--- src/rtl/write_buffer.sv ---
// write_buffer: store queue between the EX/MEM stage and data memory.
//
// Stores are queued in a DEPTH-entry FIFO and drained to memory one at a time
// over a req/ack handshake. Loads that match a queued store are served from
// the youngest matching entry with no memory access; loads that miss stall the
// core while a read is fetched, and reads take priority over pending drains.
//
// Ports:
//   clock, resetN              clock and asynchronous active-low reset
//   memWrite, memRead          store / load request from EX/MEM (exclusive)
//   address, writeData         request word address and store data
//   readData                   load result (valid when stall=0 and memRead=1)
//   stall                      combinational core freeze
//   memReq, memWe              registered memory request and write enable
//   memAddress, memWriteData   registered transaction address / write data
//   memReadData, memAck        memory read data and single-cycle completion
//   empty, count               FIFO occupancy

module write_buffer #(
    parameter int unsigned DEPTH      = 4,
    parameter int unsigned ADDR_WIDTH = 32,
    parameter int unsigned DATA_WIDTH = 32
) (
    input  logic                       clock,
    input  logic                       resetN,
    input  logic                       memWrite,
    input  logic                       memRead,
    input  logic [ADDR_WIDTH-1:0]      address,
    input  logic [DATA_WIDTH-1:0]      writeData,
    output logic [DATA_WIDTH-1:0]      readData,
    output logic                       stall,
    output logic                       memReq,
    output logic                       memWe,
    output logic [ADDR_WIDTH-1:0]      memAddress,
    output logic [DATA_WIDTH-1:0]      memWriteData,
    input  logic [DATA_WIDTH-1:0]      memReadData,
    input  logic                       memAck,
    output logic                       empty,
    output logic [$clog2(DEPTH):0]     count
);

    localparam int unsigned PW = $clog2(DEPTH);
    localparam int unsigned CW = PW + 1;

    typedef enum logic [1:0] {
        StIdle,
        StWrite,
        StRead
    } state_e;

    state_e state_q, state_d;

    logic [ADDR_WIDTH-1:0] addr_mem [DEPTH];
    logic [DATA_WIDTH-1:0] data_mem [DEPTH];

    logic [PW-1:0]         head_q, tail_q;
    logic [CW-1:0]         count_q;
    logic                  load_done_q;
    logic [DATA_WIDTH-1:0] load_data_q;

    logic                  mem_req_q, mem_we_q;
    logic [ADDR_WIDTH-1:0] mem_addr_q;
    logic [DATA_WIDTH-1:0] mem_wdata_q;

    logic                  full;
    logic                  push;
    logic                  pop;
    logic                  hit;
    logic [DATA_WIDTH-1:0] hit_data;
    logic [PW-1:0]         scan_idx;
    logic                  miss_pending;
    logic                  start_write;
    logic                  start_read;
    logic                  read_done;

    assign full = (count_q == CW'(DEPTH));
    // A full store waits even if the head pops on this edge.
    assign push = memWrite && !full;
    assign pop  = (state_q == StWrite) && memAck;

    // Scan oldest to youngest so the last match (youngest store) wins. The
    // head entry stays visible in the cycle it is popped.
    always_comb begin
        hit      = 1'b0;
        hit_data = '0;
        scan_idx = '0;
        for (int unsigned i = 0; i < DEPTH; i++) begin
            scan_idx = head_q + PW'(i);
            if ((CW'(i) < count_q) && (addr_mem[scan_idx] == address)) begin
                hit      = 1'b1;
                hit_data = data_mem[scan_idx];
            end
        end
    end

    assign miss_pending = memRead && !hit && !load_done_q;
    assign stall        = (memWrite && full) || miss_pending;

    always_comb begin
        readData = '0;
        if (load_done_q) begin
            readData = load_data_q;
        end else if (memRead && hit) begin
            readData = hit_data;
        end
    end

    // Next-state logic; a pending load miss beats a pending drain.
    always_comb begin
        state_d     = state_q;
        start_write = 1'b0;
        start_read  = 1'b0;
        read_done   = 1'b0;
        unique case (state_q)
            StIdle: begin
                if (miss_pending) begin
                    state_d    = StRead;
                    start_read = 1'b1;
                end else if (count_q != '0) begin
                    state_d     = StWrite;
                    start_write = 1'b1;
                end
            end
            StWrite: begin
                if (memAck) begin
                    state_d = StIdle;
                end
            end
            StRead: begin
                if (memAck) begin
                    state_d   = StIdle;
                    read_done = 1'b1;
                end
            end
            default: state_d = StIdle;
        endcase
    end

    always_ff @(posedge clock or negedge resetN) begin
        if (!resetN) begin
            state_q <= StIdle;
        end else begin
            state_q <= state_d;
        end
    end

    // FIFO storage needs no reset: entries beyond count are never observed.
    always_ff @(posedge clock) begin
        if (push) begin
            addr_mem[tail_q] <= address;
            data_mem[tail_q] <= writeData;
        end
    end

    always_ff @(posedge clock or negedge resetN) begin
        if (!resetN) begin
            head_q  <= '0;
            tail_q  <= '0;
            count_q <= '0;
        end else begin
            if (push) begin
                tail_q <= tail_q + 1'b1;
            end
            if (pop) begin
                head_q <= head_q + 1'b1;
            end
            if (push && !pop) begin
                count_q <= count_q + 1'b1;
            end else if (pop && !push) begin
                count_q <= count_q - 1'b1;
            end
        end
    end

    // Load-miss return: data is presented for exactly one cycle.
    always_ff @(posedge clock or negedge resetN) begin
        if (!resetN) begin
            load_done_q <= 1'b0;
            load_data_q <= '0;
        end else begin
            load_done_q <= read_done;
            if (read_done) begin
                load_data_q <= memReadData;
            end
        end
    end

    // Request registers are loaded when leaving IDLE and held until memAck,
    // so address and data are stable for the whole transaction.
    always_ff @(posedge clock or negedge resetN) begin
        if (!resetN) begin
            mem_req_q   <= 1'b0;
            mem_we_q    <= 1'b0;
            mem_addr_q  <= '0;
            mem_wdata_q <= '0;
        end else begin
            if (start_write) begin
                mem_req_q   <= 1'b1;
                mem_we_q    <= 1'b1;
                mem_addr_q  <= addr_mem[head_q];
                mem_wdata_q <= data_mem[head_q];
            end else if (start_read) begin
                mem_req_q  <= 1'b1;
                mem_we_q   <= 1'b0;
                mem_addr_q <= address;
            end else if ((state_q != StIdle) && memAck) begin
                mem_req_q <= 1'b0;
                mem_we_q  <= 1'b0;
            end
        end
    end

    assign memReq       = mem_req_q;
    assign memWe        = mem_we_q;
    assign memAddress   = mem_addr_q;
    assign memWriteData = mem_wdata_q;
    assign count        = count_q;
    assign empty        = (count_q == '0);

endmodule
--- config.mk ---
export PLATFORM = asap7
export DESIGN_NAME = write_buffer
export DESIGN_NICKNAME = d
export VERILOG_FILES = /design/src/rtl/write_buffer.sv
export SDC_FILE = /design/constraint.sdc
export NUM_CORES = 1
export LEC_CHECK = 0
export ABC_AREA = 1
export CAP_MARGIN = 40
export CORE_UTILIZATION = 35
export CORNER = TC
export CTS_CLUSTER_SIZE = 30
export DETAILED_ROUTE_END_ITERATION = 7
export DONT_BUFFER_PORTS = 1
export HOLD_SLACK_MARGIN = 6.0
export MAX_ROUTING_LAYER = M5
export PLACE_DENSITY = 0.48
export REMOVE_ABC_BUFFERS = 1
export SLEW_MARGIN = 20
export SYNTH_ARGS = -nofsm -noshare
export SYNTH_HDL_FRONTEND = slang
export SYNTH_SLANG_ARGS = --single-unit
--- constraint.sdc ---
# times in ps, capacitances in fF
create_clock -name clock -period 590 [get_ports clock]
set_clock_uncertainty 20 [all_clocks]
set_input_delay 29.5 -clock clock [delete_from_list [all_inputs] [get_ports clock]]
set_output_delay 29.5 -clock clock [all_outputs]
set_load 5 [all_outputs]
==> impl_metrics.csv, run 1 <==
group,metric,value,unit
min_path,hold_path.class,"in -> reg",
global_route,grt_pass1_vias,33800,
global_route,grt_max_degree,98,
global_route,grt_use_m3,23.3,%
layout,drive_gt1_share,34.8,%
power,switching_share,48.3,%
layout,layout_commonest_cell,"BUFx2",
layout,design_area,578,µm²
critical_path,rr_worst_depth,24,
yosys,synth_top_area_share,16.0,%
layout,syn_to_final_growth,23.9,%
global_route,grt.busiest_layer,"M2",
global_route,grt_pass1_wl,20600,µm
yosys,synth_area,466,µm²
yosys,ys.flop_type,"DFFHQNx1",
min_path,hold_path_end,"memAddress[12]$_DFFE_PN0P_",
critical_path,cp-start-kind,"register",
status,status,"complete, but fails checks",
floorplan,fp.dieW,38.5,µm
place,dpl.cell_count,4432,
sta,setup_viol,99,
place,port-buffer-count,0,
sta,hold_slack,13.0,ps
global_route,m4_usage,2.49,%
power,p_int,4.82,mW
layout,antenna_cells,0,
critical_path,required,541,ps
power,p_sw,4.51,mW
critical_path,crit_fanout,14,
yosys,netlist_instances,4126,
sta,worst_pin_slew,274,ps
sta,relSlewSlack,14.5,%
sta,tns,-4049,ps
route,drc,0,
floorplan,die_area,0.00148,mm²
power,power_leakage,483,nW
critical_path,crit_path_end_kind,"output pin",
floorplan,num_io_pins,204,
critical_path,worstSetupPathType,"reg -> out",
floorplan,die_h,38.5,µm
power,power,9.33,mW
yosys,async_flop_share,29.7,%
power,ir_drop,0.00625,V
route,drt_wl_total,14500,µm
route,viasPerCell,7.14,
sta,period_share,115,%
critical_path,worstPathArrival,626,ps
sta,hold_violations,0,
floorplan,start_util,35.4,%
power,pwr_density_cell,16100,mW/mm²
yosys,yosysWarnings,1,
place,dp_slack,15.2,ps
clock_tree,clk_pin_slew,16,ps
sta,rsz0062_at_grt,"yes",
place,postPlaceCellArea,477,µm²
critical_path,ff2ff_setup_slack,-35,ps
yosys,synthTopCellsByArea,"DFFHQNx1 (16%), NAND2x1 (12%), NOR2x1 (12%)",
clock_tree,cts_max_level,1,
yosys,postSynthAreaPerCell,0.113,µm²
layout,fin_util,43.8,%
layout,fin_cells,5397,
global_route,gr-usage-all-layers,14.6,%
power,pwr-share-comb,74.2,%
min_path,min_path_cells,7,
yosys,yosys.area.top_type,"DFFHQNx1",
clock_tree,numClockSinks,364,
yosys,synth.distinct_cells,38,
clock_tree,worstSkewPairLatency,110,ps
yosys,ys_seq_area_share,24.8,%
floorplan,coreArea,0.00132,mm²
sta,max_freq,1480,MHz
sta,period_needed,676,ps
min_path,hold_start,"address[12]",
sta,setup_ws,-85.7,ps
floorplan,rows,134,
layout,fillerInstances,7139,
clock_tree,numCtsBuffers,26,
power,p_seq_share,18.2,%
global_route,use_m2,27.1,%
route,drt_iter0_markers,491,
critical_path,r2r_end,"memAddress[21]$_DFFE_PN0P_",
route,ant_nets,0,
critical_path,r2r_start,"head_q[0]$_DFFE_PN0P_",
route,drt_first_pass_iters,4,
power,clkPwrFrac,7.6,%
clock_tree,cts_tree,"done",
layout,mostFrequentLayoutCells,"BUFx2 (762), NAND2x1 (615), NOR2x1 (607)",
layout,nets,5142,
sta,slew_viol_final,0,
job,maxCapViolCount,0,
global_route,grt_overflow,0,
status,violations,"negative setup slack",
place,hpwl,9630,µm
clock_tree,cts_buffer_depth,3,
route,vias,38600,
yosys,ys_ff_latch,364,
place,gp_congestion,0.659,
clock_tree,root_buffer,"BUFx8",
route,wl_per_cell,2.69,µm
==> synthesized netlist by cell type (2+ instances only) <==
master	instances
AND2x2	362
AND3x1	57
AND4x1	12
AO21x1	479
AO32x1	3
AOI211x1	3
AOI21x1	343
AOI22x1	2
BUFx12f	2
BUFx2	228
BUFx3	41
BUFx4	2
BUFx4f	17
BUFx6f	8
DFFASRHQNx1	108
DFFHQNx1	256
INVx1	285
NAND2x1	658
NAND3x1	135
NOR2x1	620
NOR3x1	54
OA211x2	2
OA21x2	83
OAI21x1	255
OAI22x1	2
OR2x2	52
OR3x1	13
OR4x1	4
XOR2x2	31
==> cell type report <==
cell class / instances / area [µm²] / share of cell area (%)
repair inverters: 1 / 0.102 / 0.0177
inverters: 286 / 12.7 / 2.21
tie cells: 108 / 4.72 / 0.818
repair buffers: 1078 / 101 / 17.4
well taps: 336 / 9.80 / 1.70
clock inverters: 4 / 0.816 / 0.141
clock buffers: 44 / 11.3 / 1.95
multi-input cells: 3176 / 322 / 55.8
flip-flops and latches: 364 / 116 / 20.0
==> worst max-delay path, cell delays in order, from the launching register on <==
cell and delay [ps]:
DFFASRHQNx1 60, BUFx6f 27, BUFx12f 22, BUFx12f 37
BUFx3 20, AND2x2 24, OAI21x1 15, NAND2x1 11
XOR2x2 38, OAI21x1 13, OR4x1 36, NOR2x1 17
NAND3x1 24, BUFx3 27, OAI21x1 14, OAI21x1 16
BUFx6f 25, BUFx6f 22, OAI21x1 18, BUFx6f 22
==> layer usage <==
layer  up-vias  share of wire (%)  wire [µm]
M1       15000                  -          -
M2       21800                 41       5970
M3        1559                 49       7160
M4         189                7.5       1090
M5           0                2.0        286
M6           0                  0          0
M7           -                  0          0
==> state kept, by name, indices dropped and copies added, names as in the netlist <==
name and cells:
tail_q 2, state_q 2, head_q 2, memWe 1, load_data_q 32, data_mem 128, load_done_q 1, memWriteData 32
memAddress 32, addr_mem 128, memReq 1, count 3
==> power groups by stage <==
| stage | clock network (mW) | registers (mW) | logic [mW] |
|---|---|---|---|
| 2_1_floorplan | 0 | 1.76 | 3.88 |
| 3_3_place_gp | 0 | 1.72 | 5.81 |
| 3_5_place_dp | 0 | 1.71 | 5.83 |
| 4_1_cts | 0.717 | 1.69 | 6.50 |
| 5_1_grt | 0.743 | 1.72 | 7.22 |
| 6_report | 0.706 | 1.70 | 6.92 |
==> worst max path at each step <==
stage                                      from                           end  slack [ps]
after global placement    head_q[0]$_DFFE_PN0P_  memWriteData[23]$_DFFE_PN0P_          16
after CTS                 head_q[0]$_DFFE_PN0P_                  readData[11]         -80
after detailed placement  head_q[0]$_DFFE_PN0P_  memWriteData[23]$_DFFE_PN0P_          15
after floorplan           head_q[0]$_DFFE_PN0P_  memWriteData[30]$_DFFE_PN0P_       -3280
final                     head_q[0]$_DFFE_PN0P_                  readData[11]         -86
after global routing      head_q[0]$_DFFE_PN0P_                  readData[26]        -107
==> cells by family after synthesis <==
kind of cell              synth area share [%]
AOI/OAI and AO/OA                         26.2
other                                  0.00938
xor gates and xnor gates                  1.10
buffers and inverters                     7.88
DFF                                       24.8
and+or+nand+nor                           40.0
==> timing repair <==
item,CTS,global route
hold buffers,761,1
pin swaps,20,71
setup buffers,45,88
endpoints found under the hold margin,472,1
endpoints found under the setup margin,33,100
gates cloned,16,16
Power figures use the tool's default switching activity.
==> run 2: changes to the inputs <==
--- a/config.mk
+++ b/config.mk
@@ -7,6 +7,7 @@
 export LEC_CHECK = 0
 export ABC_AREA = 1
 export CAP_MARGIN = 40
+export CORE_ASPECT_RATIO = 1.75
 export CORE_UTILIZATION = 35
 export CORNER = TC
 export CTS_CLUSTER_SIZE = 30
==> run 2 against run 1 <==
Effect of this change: the flow still finishes with violations (negative setup slack); via count down 3.0%; die area increased by 0.39%; sequential power hardly changed; flip-flop and latch count is the same; critical path type unchanged.
==> impl_metrics.csv, run 2 (synthesis results as in run 1) <==
group,metric,value,unit
status,status,"complete, but fails checks",
status,violations,"negative setup slack",
layout,nets,5003,
job,maxCapViolCount,0,
critical_path,crit_path_end_kind,"output pin",
route,wl_per_cell,2.76,µm
floorplan,coreArea,0.00132,mm²
route,wl_m2,4940,µm
global_route,grt_pass1_vias,34600,
floorplan,rows,178,
global_route,grt_pass1_wl,21100,µm
critical_path,slowest_delay,62,ps
critical_path,cpMostUsedCell,"OAI21x1",
critical_path,worstPathArrival,637,ps
power,power,9.11,mW
min_path,hold_path.class,"in -> async",
global_route,gr-usage-all-layers,15.2,%
power,pwr_density_cell,16200,mW/mm²
clock_tree,cts_max_level,1,
sta,hold_violations,0,
power,p_seq_share,18.7,%
route,ant_nets,0,
clock_tree,worstSkewPairLatency,87,ps
clock_tree,root_buffer,"BUFx16f",
clock_tree,numCtsBuffers,22,
power,pwr-share-comb,73.2,%
route,vias,37400,
layout,drive_gt1_share,31.5,%
sta,rsz0062_at_grt,"yes",
critical_path,worstSetupPathType,"reg -> out",
route,drt_iter0_markers,522,
route,drt_first_pass_iters,4,
global_route,grt_overflow,0,
sta,period_needed,687,ps
power,switching_share,48.2,%
power,ir_drop,0.00793,V
clock_tree,clk_pin_slew,17,ps
layout,antenna_cells,0,
sta,relSlewSlack,33.1,%
critical_path,critical_path.slowest_cell,"DFFASRHQNx1",
layout,mostFrequentLayoutCells,"BUFx2 (661), NAND2x1 (649), NOR2x1 (612)",
place,gp_congestion,0.758,
critical_path,crit_fanout,36,
power,power_leakage,459,nW
sta,period_share,116,%
sta,setup_ws,-97.0,ps
floorplan,die_area,0.00149,mm²
power,p_int,4.71,mW
floorplan,fp.dieW,29.6,µm
sta,slew_viol_final,0,
sta,worst_pin_slew,214,ps
layout,largestRegisters,"addr_mem (128), data_mem (128)",
route,wl_m3,8640,µm
layout,fin_util,42.4,%
floorplan,die_h,50.3,µm
route,viasPerCell,6.97,
floorplan,start_util,35.2,%
clock_tree,numClockSinks,364,
route,drt_wl_total,14800,µm
place,hpwl,10600,µm
critical_path,crit_chain,"BUFx3 -> BUFx24 -> BUFx24 -> AOI21x1 -> NOR2x1 -> INVx1 -> OA21x2 -> AND3x1 -> NAND2x1 -> NOR2x1 -> NAND2x1 -> NOR3x1 -> INVx1 -> OAI21x1 -> OAI21x1 -> BUFx6f -> OAI21x1",
sta,setup_viol,68,
route,drc,0,
power,p_sw,4.39,mW
clock_tree,cts_buffer_depth,3,
place,port-buffer-count,0,
critical_path,required,541,ps
sta,max_freq,1460,MHz
power,clkPwrFrac,8.1,%
critical_path,cp-start-kind,"register",
floorplan,num_io_pins,204,
layout,fillerInstances,7332,
route,routed-wl-m4,779,µm
clock_tree,cts_tree,"done",
global_route,grt_max_degree,128,
layout,layout_commonest_cell,"BUFx2",
layout,syn_to_final_growth,20.5,%
[run 2: cell count changes in the layout (fill, tap and decap cells not counted), sizes merged]
| cell | previous run | this run |
|---|---|---|
| CKINVDC | 2 | 1 |
| INV | 289 | 290 |
| BUF | 1122 | 979 |
[run 2: path summary, 6_finish.rpt]
path                                          start                          to  slack [ps]  cells after the start
max                           head_q[1]$_DFFE_PN0P_                readData[24]         -97                     17
min reg2reg                data_mem[1][2]$_DFFE_PP_    data_mem[1][2]$_DFFE_PP_          48                      2
min                                          resetN   memAddress[7]$_DFFE_PN0P_          14                      6
min in group clock                      address[18]  memAddress[18]$_DFFE_PN0P_          14                      6
max reg2reg                   head_q[1]$_DFFE_PN0P_   memAddress[7]$_DFFE_PN0P_          -8                     18
max in group asynchronous                    resetN   memAddress[4]$_DFFE_PN0P_         418                      7
[run 2: power by group through the flow]
stage	Sequential (mW)	Clock (mW)	Combinational, mW
floorplan	1.76	0	3.88
global placement	1.73	0	6.00
detailed placement	1.72	0	6.04
CTS	1.70	0.751	6.56
global route	1.73	0.772	6.95
finish	1.70	0.738	6.67
[run 2: area by class of cell]
cell class | count | area [µm²] | share of cell area (%)
Multi-Input combinational cell | 3176 | 316 | 56.3
Sequential cell | 364 | 116 | 20.6
Timing Repair Buffer | 944 | 86.9 | 15.5
Tap cell | 446 | 13.0 | 2.32
Inverter | 286 | 12.7 | 2.27
Clock buffer | 35 | 11.8 | 2.09
Tie cell | 108 | 4.72 | 0.841
Clock inverter | 5 | 0.729 | 0.130
[run 2: what timing repair did]
| item | CTS | global route |
|---|---|---|
| endpoints found under the setup margin | 33 | 101 |
| hold buffers | 658 | 0 |
| hold endpoints to repair | 455 | 0 |
| pin swaps | 20 | 42 |
| setup buffers | 21 | 16 |
| gates cloned | 14 | 4 |
[run 2: through the flow]
stage                     setup slack, ps  hold WS, ps  setup TNS, ps  area [µm²]  instances
final                               -97.0         14.0          -2994         562       5364
after global routing                 -109         7.41          -3750         562       5364
after CTS                           -68.0         6.21          -2072         555       5340
after detailed placement             13.7        -9.40              0         487       4607
after global placement               9.83        -9.59              0         485       4603
after floorplan                     -3280        -11.7        -353627         447       3934
[run 2: per-layer routing]
metal	global-route usage, %	up-vias	share of wire, %
M1	-	14700	-
M6	-	0	0
M3	29.2	1256	58
M2	22.0	21200	33
M5	2.48	0	2.9
M4	1.72	186	5.3
M7	-	-	0
[run 2: worst max-delay path, delay by kind of cell (launching register included)]
kind                   cells  cell delay [ps]
AOI/OAI and AO/OA          5              146
buffers and inverters      6              153
DFF                        1               62
and+or+nand+nor            6              122
